### src/rtl/fpu_req_pkg.sv
// Shared opcode, flag-index and FSM-state definitions for the FPU requester.
// ST_FLUSH exists only when FPU_REQ_TIMEOUT_EN is defined.
package fpu_req_pkg;

  localparam logic [2:0] OP_ADD  = 3'd0;
  localparam logic [2:0] OP_SUB  = 3'd1;
  localparam logic [2:0] OP_MUL  = 3'd2;
  localparam logic [2:0] OP_DIV  = 3'd3;
  localparam logic [2:0] OP_SQRT = 3'd4;

  // Flag vector is XZOUI, X in the MSB.
  localparam int unsigned FLAG_W = 5;
  localparam int unsigned FLAG_X = 4;
  localparam int unsigned FLAG_Z = 3;
  localparam int unsigned FLAG_O = 2;
  localparam int unsigned FLAG_U = 1;
  localparam int unsigned FLAG_I = 0;

  typedef enum logic [2:0] {
    ST_IDLE  = 3'd0,
    ST_ISSUE = 3'd1,
    ST_WAIT  = 3'd2,
`ifdef FPU_REQ_TIMEOUT_EN
    ST_FLUSH = 3'd4,
`endif
    ST_RESP  = 3'd3
  } state_e;

  typedef struct packed {
    logic [31:0] op_a;
    logic [31:0] op_b;
    logic [2:0]  op_code;
    logic        round_mode;
    logic        mode_fp;
  } oper_t;

  // A clear in the capture cycle drops the old flags but keeps the new ones.
  function automatic logic [FLAG_W-1:0] merge_flags(input logic clr,
                                                    input logic [FLAG_W-1:0] old_flags,
                                                    input logic [FLAG_W-1:0] new_flags);
    return (clr ? '0 : old_flags) | new_flags;
  endfunction

endpackage

### src/rtl/fpu_req_watchdog.sv
// Counts consecutive enabled cycles; expired is high on the LIMIT-th one.
// Combinational expired output, counter clears whenever en drops.
module fpu_req_watchdog #(
  parameter int unsigned LIMIT = 64
) (
  input  logic clk,
  input  logic rst,
  input  logic en,
  output logic expired
);

  localparam int unsigned CNT_W = $clog2(LIMIT + 1);

  logic [CNT_W-1:0] cnt_q;

  assign expired = en && (cnt_q == CNT_W'(LIMIT - 1));

  always_ff @(posedge clk) begin
    if (rst || !en) begin
      cnt_q <= '0;
    end else if (!expired) begin
      cnt_q <= cnt_q + CNT_W'(1);
    end
  end

endmodule

### src/rtl/fpu_requester.sv
// One-in-flight FPU requester: 1 cycle accept->alu_start, 1 cycle alu_valid_out->rsp_valid; rsp_* held until rsp_ready.
// FPU_REQ_TIMEOUT_EN adds a WAIT watchdog that aborts into FLUSH and returns a timeout response.
module fpu_requester
  import fpu_req_pkg::*;
#(
  parameter int unsigned TAG_W          = 4,
  parameter int unsigned TIMEOUT_CYCLES = 64
) (
  input  logic              clk,
  input  logic              rst,
  input  logic              cmd_valid,
  output logic              cmd_ready,
  input  logic [31:0]       cmd_op_a,
  input  logic [31:0]       cmd_op_b,
  input  logic [2:0]        cmd_op_code,
  input  logic              cmd_round_mode,
  input  logic              cmd_mode_fp,
  input  logic [TAG_W-1:0]  cmd_tag,
  output logic              alu_start,
  output logic [31:0]       alu_op_a,
  output logic [31:0]       alu_op_b,
  output logic [2:0]        alu_op_code,
  output logic              alu_round_mode,
  output logic              alu_mode_fp,
  output logic              alu_ready_in,
  input  logic              alu_ready_out,
  input  logic              alu_valid_out,
  input  logic [31:0]       alu_result,
  input  logic [FLAG_W-1:0] alu_flags,
  output logic              rsp_valid,
  input  logic              rsp_ready,
  output logic [31:0]       rsp_result,
  output logic [FLAG_W-1:0] rsp_flags,
  output logic [TAG_W-1:0]  rsp_tag,
  output logic              rsp_timeout,
  output logic [FLAG_W-1:0] sticky_flags,
  input  logic              sticky_clr
);

  state_e            state_q;
  oper_t             oper_q;
  logic [TAG_W-1:0]  tag_q;
  logic [31:0]       rsp_result_q;
  logic [FLAG_W-1:0] rsp_flags_q;
  logic [FLAG_W-1:0] sticky_q, sticky_d;
  logic              capture;

  assign capture = (state_q == ST_WAIT) && alu_valid_out;

`ifdef FPU_REQ_TIMEOUT_EN
  logic wd_expired;
  logic rsp_timeout_q;

  fpu_req_watchdog #(
    .LIMIT (TIMEOUT_CYCLES)
  ) u_watchdog (
    .clk     (clk),
    .rst     (rst),
    .en      (state_q == ST_WAIT),
    .expired (wd_expired)
  );

  assign rsp_timeout  = rsp_timeout_q;
  assign alu_ready_in = (state_q == ST_WAIT) || (state_q == ST_FLUSH);
`else
  // TIMEOUT_CYCLES only matters with the watchdog built in.
  if (TIMEOUT_CYCLES == 0) begin : g_no_watchdog_cfg
  end

  assign rsp_timeout  = 1'b0;
  assign alu_ready_in = (state_q == ST_WAIT);
`endif

  assign cmd_ready      = (state_q == ST_IDLE);
  assign alu_start      = (state_q == ST_ISSUE) && alu_ready_out;
  assign rsp_valid      = (state_q == ST_RESP);
  assign alu_op_a       = oper_q.op_a;
  assign alu_op_b       = oper_q.op_b;
  assign alu_op_code    = oper_q.op_code;
  assign alu_round_mode = oper_q.round_mode;
  assign alu_mode_fp    = oper_q.mode_fp;
  assign rsp_result     = rsp_result_q;
  assign rsp_flags      = rsp_flags_q;
  assign rsp_tag        = tag_q;
  assign sticky_flags   = sticky_q;

  always_comb begin
    sticky_d = sticky_q;
    if (capture) begin
      sticky_d = merge_flags(sticky_clr, sticky_q, alu_flags);
    end else if (sticky_clr) begin
      sticky_d = '0;
    end
  end

  always_ff @(posedge clk) begin
    if (rst) begin
      state_q       <= ST_IDLE;
      oper_q        <= '0;
      tag_q         <= '0;
      rsp_result_q  <= '0;
      rsp_flags_q   <= '0;
      sticky_q      <= '0;
`ifdef FPU_REQ_TIMEOUT_EN
      rsp_timeout_q <= 1'b0;
`endif
    end else begin
      sticky_q <= sticky_d;
      case (state_q)
        ST_IDLE: begin
          if (cmd_valid) begin
            oper_q  <= '{op_a: cmd_op_a, op_b: cmd_op_b, op_code: cmd_op_code,
                         round_mode: cmd_round_mode, mode_fp: cmd_mode_fp};
            tag_q   <= cmd_tag;
            state_q <= ST_ISSUE;
          end
        end
        ST_ISSUE: begin
          if (alu_ready_out) begin
            state_q <= ST_WAIT;
          end
        end
        ST_WAIT: begin
          // A result arriving on the expiry cycle still wins over the timeout.
          if (alu_valid_out) begin
            rsp_result_q  <= alu_result;
            rsp_flags_q   <= alu_flags;
`ifdef FPU_REQ_TIMEOUT_EN
            rsp_timeout_q <= 1'b0;
`endif
            state_q       <= ST_RESP;
          end
`ifdef FPU_REQ_TIMEOUT_EN
          else if (wd_expired) begin
            rsp_result_q  <= '0;
            rsp_flags_q   <= '0;
            rsp_timeout_q <= 1'b1;
            state_q       <= ST_FLUSH;
          end
`endif
        end
`ifdef FPU_REQ_TIMEOUT_EN
        ST_FLUSH: begin
          if (alu_ready_out) begin
            state_q <= ST_RESP;
          end
        end
`endif
        ST_RESP: begin
          if (rsp_ready) begin
            state_q <= ST_IDLE;
          end
        end
        default: state_q <= ST_IDLE;
      endcase
    end
  end

endmodule

### config.mk
export PLATFORM = ihp-sg13g2
export DESIGN_NAME = fpu_requester
export DESIGN_NICKNAME = d
export VERILOG_FILES = /design/src/rtl/fpu_req_pkg.sv /design/src/rtl/fpu_req_watchdog.sv /design/src/rtl/fpu_requester.sv
export SDC_FILE = /design/constraint.sdc
export NUM_CORES = 1
export LEC_CHECK = 0
export ABC_AREA = 1
export BUFFER_PORTS_ARGS = -buffer_cell sg13g2_buf_4
export CAP_MARGIN = 20
export CELL_PAD_IN_SITES_DETAIL_PLACEMENT = 0
export CELL_PAD_IN_SITES_GLOBAL_PLACEMENT = 1
export CORE_MARGIN = 24
export CORE_UTILIZATION = 37
export CTS_BUF_LIST = sg13g2_buf_4 sg13g2_buf_8 sg13g2_buf_16
export DETAILED_ROUTE_END_ITERATION = 8
export GPL_ROUTABILITY_DRIVEN = 0
export PLACE_DENSITY_LB_ADDON = 0.1
export RECOVER_POWER = 100
export SLEW_MARGIN = 5
export SYNTH_ARGS = -nofsm -noshare
export SYNTH_HDL_FRONTEND = slang
export SYNTH_SLANG_ARGS = --single-unit
### constraint.sdc
create_clock -name clk -period 0.9 [get_ports clk]
set_input_delay 0.045 -clock clk [delete_from_list [all_inputs] [get_ports clk]]
set_output_delay 0.045 -clock clk [all_outputs]
set_load 0.01 [all_outputs]
-- After elaboration in Yosys (flattened, before gate mapping)
Index checks and enable logic that the tools add are counted.
- flip-flop bits (word level): 118
- equal/unequal tests: 7
- multiplexer cells: 7
- bitwise logic cells: 1
- reductions and logical operators: 6
- operators by type and width (cell ; number):
    3-bit two-way mux ; 4
    3-bit case mux with 4 select lines ; 1
    5-bit two-way mux ; 2
    3-bit by 2-bit equality test with 1-bit output (second input constant) ; 2
    5-bit OR ; 1
    2-bit by 1-bit != test with 1-bit output (second input constant) ; 2
    2-bit != test (second input constant) ; 2
    2-bit AND reduction ; 2
    4-bit AND reduction ; 1
    3-bit by 1-bit equality test with 1-bit output (second input constant) ; 1
    3-bit zero test ; 1
    1-bit logical AND ; 2

-- Depth between registers and ports, before layout
Gate-level depths: netlist (run 1).
- word-level depth: 3
- mapped depth: 7
- depth with buffers taken out: 7

-- Least setup slack after synthesis (run 1)
Ideal clock, no wire load.
- kind: reg2reg
- start point: reg state_q[0]
- end point: reg oper_q (netlist bit alu_op_a[0])
- setup time: 0.123 ns
- data arrival time: 0.701 ns
- setup slack: 0.076 ns
- cell stages (with the launch flop): 7
- buffers on the path: 2
- period minus slack after synthesis: 0.824 ns
- path through: dfrbpq_1 > nor2_2 > nand2_1 > buf_4 > buf_4 > o21ai_1 > a21oi_1
- longest elaborated chain between the ends: 2
- ends and longest elaborated chain (item ; RTL line ; RTL):
    start, declared ; fpu_requester.sv:40 ; state_e state_q;
    start signal, assigned ; fpu_requester.sv:98 ; state_q <= ST_IDLE;
    start signal, assigned ; fpu_requester.sv:115 ; state_q <= ST_ISSUE;
    start signal, assigned ; fpu_requester.sv:120 ; state_q <= ST_WAIT;
    3-bit zero test ; n/a ;
    via cmd_ready ; fpu_requester.sv:12 ; output logic cmd_ready,
    2-bit AND reduction (no source line) ; n/a ;
    end signal, assigned ; fpu_requester.sv:112 ; oper_q <= '{op_a: cmd_op_a, op_b: cmd_op_b, op_code: cmd_op_code,
    end, declared ; fpu_requester.sv:41 ; oper_t oper_q;
The timed path passes the listed nets, and every way through them passes these cells.
A chain may end at the register's enable or synchronous reset.

-- Final worst setup path (run 1)
- start point: reg state_q[1]
- end point: reg oper_q (netlist bit alu_op_b[23])
- longest elaborated chain between the ends: 2
- ends and longest elaborated chain (item ; RTL line ; RTL):
    3-bit zero test ; fpu_requester.sv:109 ; case (state_q)
    2-bit AND reduction (no source line) ; n/a ;
Every way passes these cells.

==> summary.md, run 1 <==
| Metric | Value |
|---|---|
| Clock Sinks | 117 |
| WL/cell | 25.52 um |
| Seq pwr share | 41.6% |
| Kind of start point of the critical path | register |
| FILL cells | 984 |
| Diodes inserted | 0 |
| Max Freq | 1031 MHz |
| Final worst slack | -0.06958 ns |
| Num CTS Buffers | 49 |
| Via count | 5,321 |
| Height of the die | 203.8 um |
| Area contributors post-synth | dfrbpq_1, a21oi_1, o21ai_1 |
| GRT Total Usage | 8.698% |
| Post-route ant nets | 0 |
| Slowest-stage cell, CP | dfrbpq_2 |
| Rel. slew slack | 92.72% |
| Tmin final | 0.9696 ns |
| Clk slew on worst S/H paths | 0.02 ns |
| Final hold vios | 0 |
| Core area | 23,510 sq um |
| Net Sw Frac | 22.18% |
| Die footprint | 41,540 sq um |
| GR Overflow Total | 0 |
| Ratio of cells with drive above 1 in the final layout | 21.66% |
| WP data required | 1.14 ns |
| First drt pass iteration count | 4 |
| Final design utilization | 73.26% |
| Synthesized area per cell | 17.21 sq um |
| Sequential area share after synthesis | 63.81% |
| DRC viols | 0 |
| Leakage | 582.4 nW |
| Final worst-path cycle share | 107.7% |
| First-pass GRT wire length | 40.17 mm |
| CTS tree | built |
| Detailed Route Iter0 Violations | 211 |
| Cells after synthesis | 522 |
| # IOs | 237 |
| Count of state elements after synthesis | 117 |
| Cell area power density | 1254 nW/um^2 |
| Kind of critical path | register to register |
| RSZ-0062 raised after global routing | true |
| Dominant cell type by area after synthesis | dfrbpq_1 |
| Status | finished with violations |
| Synth cell types | 17 |
| Routed WL | 28.04 mm |
| Max cap viols | 0 |
| Rows | 40 |
| Clock buffer depth | 3 |
| Post-place setup slack | -0.01082 ns |
| CP endpoint kind | register |
| Top-area cell type share of the netlist area | 63.81% |
| Clk Latency, worst-skew pair | 0.37 ns |
| Vias in the first global route | 5,534 |
| Max FO, Critical Path | 8 |
| Starting density of the core | 38.20% |
| Pin count of the biggest net entering global routing | 17 |
| Failing checks | max-fanout violations, negative setup slack |
| Initial antenna violation count | 0 |
| Die Wd | 203.8 um |
| Synth warnings | 1 |
| HP Class | input pin to register |
| Buffers added on ports | 235 |
| Final Net Count | 1,207 |
| Crit path top cell by count | buf_16 |
| HPWL after detailed placement | 20.21 mm |
| Main synth FF type | dfrbpq_1 |
| Root Buffer | buf_8 |
| Clock power frac | 34.2% |
| CP Data Arrival Time | 1.21 ns |
| CP peak stage delay | 0.20 ns |
| Max-fanout violation count | 1 |
| Drt via density | 4.842 |
| Least-Margin Pin Slew | 0.1826 ns |
| Final number of setup-violating endpoints | 20 |
| Slew Viols, Final | 0 |
| Critical path cell sequence | nor2_2 > nand2_2 > buf_8 > buf_16 > buf_16 > o21ai_1 > a21oi_1 |
| Top post-synthesis cells by count | dfrbpq_1, a21oi_1, inv_1 |
| H-tree depth | 5 |
| VDD IR-drop max | 0.01774 V |
| Cell Int Power | 16.81 mW |
| # Taps | 0 |
| Area of the mapped netlist | 8983 sq um |
| Area Overhead vs Synth | 91.76% |
| Sw Pwr | 4.791 mW |
| Final Skew | 0.004803 ns |
| Most frequent cell after synthesis | dfrbpq_1 |
| Power share of the combinational group | 24.1% |
==> layout make-up <==
cell class | count | area (sq um) | share of cell area, %
clock buffers | 49 | 1504 | 8.732
multi-input cells | 255 | 2312 | 13.42
flip-flops and latches | 117 | 5735 | 33.29
tie cells | 118 | 856.4 | 4.972
clock inverters | 11 | 59.88 | 0.3476
inverters | 111 | 626.0 | 3.634
repair buffers | 438 | 6133 | 35.60
==> layer usage <==
metal   wire length [um]  track usage, %  vias up  share of wire (%)
Metal2             15970           22.57     2423                 57
Metal5                 0               0        -                  0
Metal3             11630           13.24       81                 41
Metal4               445               0        0                1.6
Metal1                 -               -     2817                  -
==> registers in the layout, summed over array words and instances, names as in the netlist <==
| register | cells |
|---|---|
| alu_op_code | 3 |
| alu_mode_fp | 1 |
| alu_op_b | 32 |
| state_q | 2 |
| alu_round_mode | 1 |
| rsp_tag | 4 |
| alu_op_a | 32 |
| rsp_result | 32 |
| sticky_flags | 5 |
| rsp_flags | 5 |
==> per-stage QoR <==
| stage | instances | setup TNS [ns] | area (sq um) | power [mW] | hold WS (ns) |
|---|---|---|---|---|---|
| after floorplan | 638 | 0 | 9825 | 10.67 | 0.09772 |
| after CTS | 1090 | -0.09015 | 17260 | 21.26 | 0.01069 |
| after detailed placement | 912 | -0.06769 | 13660 | 13.23 | 0.2035 |
| after global placement | 912 | 0 | 13660 | 13.13 | 0.2034 |
| final | 1099 | -0.3716 | 17230 | 21.60 | 0.04550 |
| after global routing | 1099 | -3.868 | 17230 | 22.47 | 0.03964 |
==> power by group through the flow <==
stage,registers (mW),logic [mW],clock network (mW)
after global placement,9.04,4.09,0
after CTS,9.05,4.75,7.46
after detailed placement,9.08,4.15,0
after floorplan,9.21,1.46,0
after global routing,9.07,5.63,7.78
final,8.99,5.21,7.39
==> final timing paths <==
path	start	end	slack (ns)	cells past startpoint
worst max-delay path	state_q[1]	alu_op_b[23]	-0.07	7
worst max register to register	state_q[1]	alu_op_b[23]	-0.07	7
worst min register to register	alu_op_b[13]	alu_op_b[13]	0.28	2
worst min-delay path	cmd_valid	alu_op_a[31]	0.05	5
==> worst max-delay path, delay by kind of cell (launching register included) <==
family | cells | cell delay, ns
AO/OA/AOI/OAI | 2 | 0.21
buffers and inverters | 3 | 0.26
flip-flops | 1 | 0.20
AND/OR/NAND/NOR | 2 | 0.17
==> repair_timing <==
| item | CTS | global route |
|---|---|---|
| resized for setup | 27 | 63 |
| setup buffers | 4 | 9 |
| hold endpoints to repair | 116 | 0 |
| hold buffers | 114 | 0 |
| cloned | 0 | 0 |
| pin swaps | 7 | 30 |
| setup endpoints to repair | 36 | 105 |
==> logic make-up (layout without fill, tap and decap cells) <==
kind of cell	count (synthesis)	in the layout	share of synthesized area [%]
simple gates	33	33	2.808
flops	117	117	63.81
compound gates	222	222	22.44
buf+inv	148	609	10.79
other cells	2	118	0.1616
==> placed cells by master, fill, tap and decap left out, types with 2 or more instances in the layout <==
cell	instances
inv_2	2
nor2_1	4
a21oi_1	114
buf_2	12
dlygate4sd1_1	12
a21oi_2	2
nand3_1	2
o21ai_1	105
dfrbpq_2	2
dlygate4sd3_1	114
nand2_2	7
buf_16	32
buf_1	141
nand2_1	15
inv_1	118
buf_4	125
nor2_2	2
buf_8	51
dfrbpq_1	115
tiehi	117
No activity file was read; power rests on OpenSTA's default activity.
==> run 2, diff against run 1 <==
clock period = 1 ns   (was 0.9 ns; I/O delays follow)
==> summary.md, run 2 (synthesized netlist as in run 1, its figures left out) <==
| Metric | Value |
|---|---|
| Initial antenna violation count | 0 |
| Num CTS Buffers | 49 |
| Routed WL | 27.62 mm |
| Power share of the combinational group | 18.9% |
| Final worst-path cycle share | 96.86% |
| Final Net Count | 1,185 |
| Clk slew on worst S/H paths | 0.02 ns |
| Cell area power density | 1119 nW/um^2 |
| Failing checks | max-fanout violations |
| Die Wd | 203.8 um |
| Kind of critical path | register to register |
| H-tree depth | 5 |
| Starting density of the core | 38.20% |
| Max Freq | 1032 MHz |
| Ratio of cells with drive above 1 in the final layout | 19.41% |
| FILL cells | 1,111 |
| GR peak layer | Metal2 |
| Hold depth | 5 |
| CP Data Arrival Time | 1.21 ns |
| Buffers added on ports | 235 |
| Seq pwr share | 44.6% |
| Final design utilization | 69.05% |
| Area Overhead vs Synth | 80.75% |
| Clock buffer depth | 3 |
| Slew Viols, Final | 0 |
| GRT Total Usage | 8.775% |
| Cell Int Power | 14.12 mW |
| Max FO, Critical Path | 8 |
| Final hold vios | 0 |
| Height of the die | 203.8 um |
| Diodes inserted | 0 |
| Pin count of the biggest net entering global routing | 17 |
| Finished Cell Area | 16,240 sq um |
| Final number of setup-violating endpoints | 0 |
| First drt pass iteration count | 4 |
| Non-Filler Instances | 1,077 |
| Via count | 5,163 |
| Total power | 18.17 mW |
| Vias in the first global route | 5,461 |
| Sw Pwr | 4.052 mW |
| Clk Latency, worst-skew pair | 0.36 ns |
| HP Class | input pin to register |
| # Taps | 0 |
| Max-fanout violation count | 1 |
| FF-to-FF End | alu_op_a[3] |
| Detailed Route Iter0 Violations | 223 |
| Tmin final | 0.9686 ns |
| RSZ-0062 raised after global routing | true |
| DRC viols | 0 |
| Grt Metal2 use | 22.76% |
| Max cap viols | 0 |
| Hold EP | state_q[1] |
| Least-Margin Pin Slew | 0.1801 ns |
| CP endpoint kind | register |
| Worst Hold Launch | alu_ready_out |
| Grt Metal3 use | 13.13% |
| Reg2reg start | state_q[1] |
| CTS tree | built |
| Leakage | 608.6 nW |
| Final Skew | 0.002426 ns |
| Rows | 40 |
| Net Sw Frac | 22.30% |
| Metal4 usage | 0.3058% |
| Clock Sinks | 117 |
| Clock power frac | 36.5% |
| VDD IR-drop max | 0.04843 V |
| GR Overflow Total | 0 |
| First-pass GRT wire length | 40.67 mm |
| Die footprint | 41,540 sq um |
| Status | finished with violations |
| Rel. slew slack | 92.82% |
| WL/cell | 25.65 um |
| Reg2Reg Depth | 7 |
| Root Buffer | buf_8 |
| Placed Instance Area | 13,590 sq um |
| Commonest non-fill, non-tap cells in the layout | buf_1, buf_4, inv_1 |
| Most common cell after layout, fill and taps aside | buf_1 |
| Post-route ant nets | 0 |
| Core area | 23,510 sq um |
| Kind of start point of the critical path | register |
| HPWL after detailed placement | 20.21 mm |
| WP data required | 1.24 ns |
| R2r setup slk | 0.03 ns |
| # placed instances | 903 |
| # IOs | 237 |
| Drt via density | 4.794 |
[run 2: how the worst max path moves through the flow]
stage	slack, ns	from	endpoint	depth (start not counted)
5_1_grt	-0.02	state_q[0]	sticky_flags[4]	7
6_report	0.03	state_q[1]	alu_op_a[3]	7
4_1_cts	0.02	state_q[1]	alu_op_b[7]	7
3_5_place_dp	-0.03	state_q[1]	rsp_result[24]	5
2_1_floorplan	0.18	state_q[0]	alu_op_a[0]	6
3_3_place_gp	0.04	state_q[1]	rsp_result[22]	5
[run 2: critical path: stages (launching register included)]
cell	delay (ns)
dfrbpq_2	0.20
nor2_2	0.09
nand2_2	0.07
buf_8	0.09
buf_4	0.09
buf_2	0.12
o21ai_1	0.11
a21oi_1	0.06
[run 2: what timing repair did]
item,CTS,global route
pin swaps,1,4
endpoints found under the setup margin,5,80
hold endpoints to repair,116,0
gates resized for setup,3,15
hold buffers,113,0
setup buffers,1,0
[run 2: power groups by stage]
| stage | Combinational, mW | Sequential (mW) | Clock (mW) |
|---|---|---|---|
| 5_1_grt | 3.79 | 8.18 | 6.95 |
| 4_1_cts | 4.10 | 8.15 | 6.71 |
| 2_1_floorplan | 1.31 | 8.29 | 0 |
| 3_5_place_dp | 3.75 | 8.18 | 0 |
| 6_report | 3.44 | 8.10 | 6.63 |
| 3_3_place_gp | 3.69 | 8.14 | 0 |
[run 2: area by class of cell]
type | count | area [sq um] | area share [%]
flip-flops and latches | 117 | 5735 | 35.32
repair buffers | 416 | 5195 | 31.99
multi-input cells | 255 | 2281 | 14.05
clock buffers | 49 | 1504 | 9.264
tie cells | 118 | 856.4 | 5.274
inverters | 111 | 606.0 | 3.732
clock inverters | 11 | 59.88 | 0.3688
[run 2: per-stage QoR]
stage	TNS [ns]	setup slack (ns)	hold slack, ns
CTS	0	0.01774	0.001353
finish	0	0.03140	0.02178
global placement	0	0.04329	0.2053
global route	-0.1313	-0.01611	0.01244
detailed placement	-0.05154	-0.02845	0.2044
floorplan	0	0.1757	0.1027
[run 2: routing by layer]
| layer | wire (um) | share of wire [%] | vias to the layer above |
|---|---|---|---|
| Metal3 | 11590 | 42 | 50 |
| Metal2 | 15630 | 57 | 2350 |
| Metal1 | - | - | 2763 |
| Metal5 | 0 | 0 | - |
| Metal4 | 401 | 1.5 | 0 |
==> run 3, diff against run 2 <==
BUFFER_PORTS_ARGS = -buffer_cell sg13g2_buf_2   (was -buffer_cell sg13g2_buf_4)
==> summary.md, run 3 (synthesized netlist as in run 1, its figures left out) <==
| Metric | Value |
|---|---|
| Status | finished with violations |
| Failing checks | max-fanout violations |
| Critical path cell sequence | nor2_2 > nand2_2 > buf_4 > buf_8 > buf_2 > o21ai_1 > a21oi_1 |
| CP peak stage delay | 0.20 ns |
| Cell area power density | 1155 nW/um^2 |
| Height of the die | 203.8 um |
| Die footprint | 41,540 sq um |
| First-pass GRT wire length | 39.23 mm |
| Worst path top cell family by delay | buffers and inverters |
| FF-to-FF End | alu_op_a[27] |
| # placed instances | 910 |
| DRC viols | 0 |
| CP Launch Point | state_q[1] |
| Die Wd | 203.8 um |
| Core area | 23,510 sq um |
| Placed Instance Area | 12,300 sq um |
| Slew Viols, Final | 0 |
| Kind of start point of the critical path | register |
| Drt via density | 4.732 |
| Final worst-path cycle share | 93.31% |
| Clock buffer depth | 3 |
| Final number of setup-violating endpoints | 0 |
| Starting density of the core | 38.20% |
| CP Data Arrival Time | 1.17 ns |
| Tmin final | 0.9331 ns |
| Area Overhead vs Synth | 73.52% |
| Finished Cell Area | 15,590 sq um |
| Ratio of cells with drive above 1 in the final layout | 18.82% |
| Max cap viols | 0 |
| Hold depth | 5 |
| Rel. slew slack | 93.09% |
| H-tree depth | 5 |
| Routed WL | 26.50 mm |
| WL/cell | 24.44 um |
| # IOs | 237 |
| Hold EP | state_q[1] |
| CP endpoint kind | register |
| Detailed Route Iter0 Violations | 176 |
| Clk slew on worst S/H paths | 0.02 ns |
| Final hold vios | 0 |
| HPWL after detailed placement | 20.08 mm |
| Root Buffer | buf_8 |
| Max Freq | 1072 MHz |
| Diodes inserted | 0 |
| CP Buf/Inv Count | 3 |
| Most common cell after layout, fill and taps aside | buf_1 |
| # Post-CTS Setup Buffers | 0 |
| Leakage | 630.4 nW |
| Num CTS Buffers | 49 |
| First drt pass iteration count | 4 |
| Via count | 5,129 |
| Post-route ant nets | 0 |
| Slowest-stage cell, CP | dfrbpq_2 |
| Least-Margin Pin Slew | 0.1733 ns |
| CTS tree | built |
| RSZ-0062 raised after global routing | false |
| Final Skew | 0.003736 ns |
| HP Class | input pin to register |
| Reg2reg start | state_q[1] |
| Reg2Reg Depth | 7 |
| Clock Sinks | 117 |
| Sum Neg Setup Slack | 0 ns |
| GR Overflow Total | 0 |
| Worst Hold Launch | alu_ready_out |
| Vias in the first global route | 5,459 |
| Final Net Count | 1,192 |
| Non-Filler Instances | 1,084 |
| VDD IR-drop max | 0.03799 V |
| Buffers added on ports | 235 |
| WP data required | 1.24 ns |
| Max FO, Critical Path | 8 |
| # Taps | 0 |
| Commonest non-fill, non-tap cells in the layout | buf_1, buf_2, inv_1 |
| Max-fanout violation count | 1 |
| Rows | 40 |
| R2r setup slk | 0.07 ns |
| GRT Total Usage | 8.473% |
| Kind of critical path | register to register |
| Initial antenna violation count | 0 |
| Pin count of the biggest net entering global routing | 17 |
| Clk Latency, worst-skew pair | 0.36 ns |
-- run 3: cell types whose count changed in the layout (fill, tap and decap cells not counted) --
cell	previous run	this run
buf_4	135	6
buf_2	14	134
buf_1	139	159
dlygate4sd2_1	11	0
buf_8	37	43
a21oi_1	115	116
a21oi_2	1	0
dlygate4sd3_1	113	114
nand2_1	20	21
nand2_2	2	1
-- run 3: per-layer routing --
metal   GRT usage, %  wire, um  share of wire (%)  vias up
Metal3         13.23     11590                 44       71
Metal4             0       423                1.6        0
Metal2         21.55     14480                 55     2285
Metal5             0         0                  0        -
Metal1             -         -                  -     2773
-- run 3: worst max path at each step --
stage,to,cells after the start
after floorplan,alu_op_a[0],6
after global placement,alu_op_a[14],7
after detailed placement,alu_op_a[18],8
after CTS,alu_op_b[17],7
after global routing,alu_start,4
final,alu_op_a[27],7
-- run 3: repair_timing --
action | 4_1_cts | 5_1_grt
setup endpoints to repair | 12 | 32
hold buffers | 114 | 0
pin swaps | 1 | 3
hold endpoints to repair | 116 | 0
gates resized for setup | 5 | 10
-- run 3: metrics by stage --
step                setup slack [ns]  hold slack (ns)  total power, mW  utilization, %
CTS                          0.01202         0.005591            18.24           66.96
detailed placement          -0.06250           0.2133            11.29           52.31
finish                       0.06690          0.02100            18.01           66.29
floorplan                     0.1757           0.1027            9.599               -
global placement             0.08039           0.2066            11.20           52.28
global route               0.0009801          0.03852            18.79           66.29
-- run 3: worst min-delay path: cells and delay by family --
family | cells | cell delay [ns]
compound gates | 1 | 0.08
simple gates | 3 | 0.16
buf+inv | 1 | 0.06
-- run 3: power breakdown --
part           total (mW)  internal (mW)  switching [mW]
combinational        3.32           1.50            1.82
sequential           8.10           7.77           0.333
clock                6.59           4.76            1.82
-- run 3: layout make-up --
cell class	instances	area [sq um]
Multi-Input combinational cell	255	2272
Timing Repair Buffer	423	4554
Clock buffer	49	1504
Sequential cell	117	5735
Fill cell	1168	7927
Inverter	111	606.0
Tie cell	118	856.4
Clock inverter	11	59.88
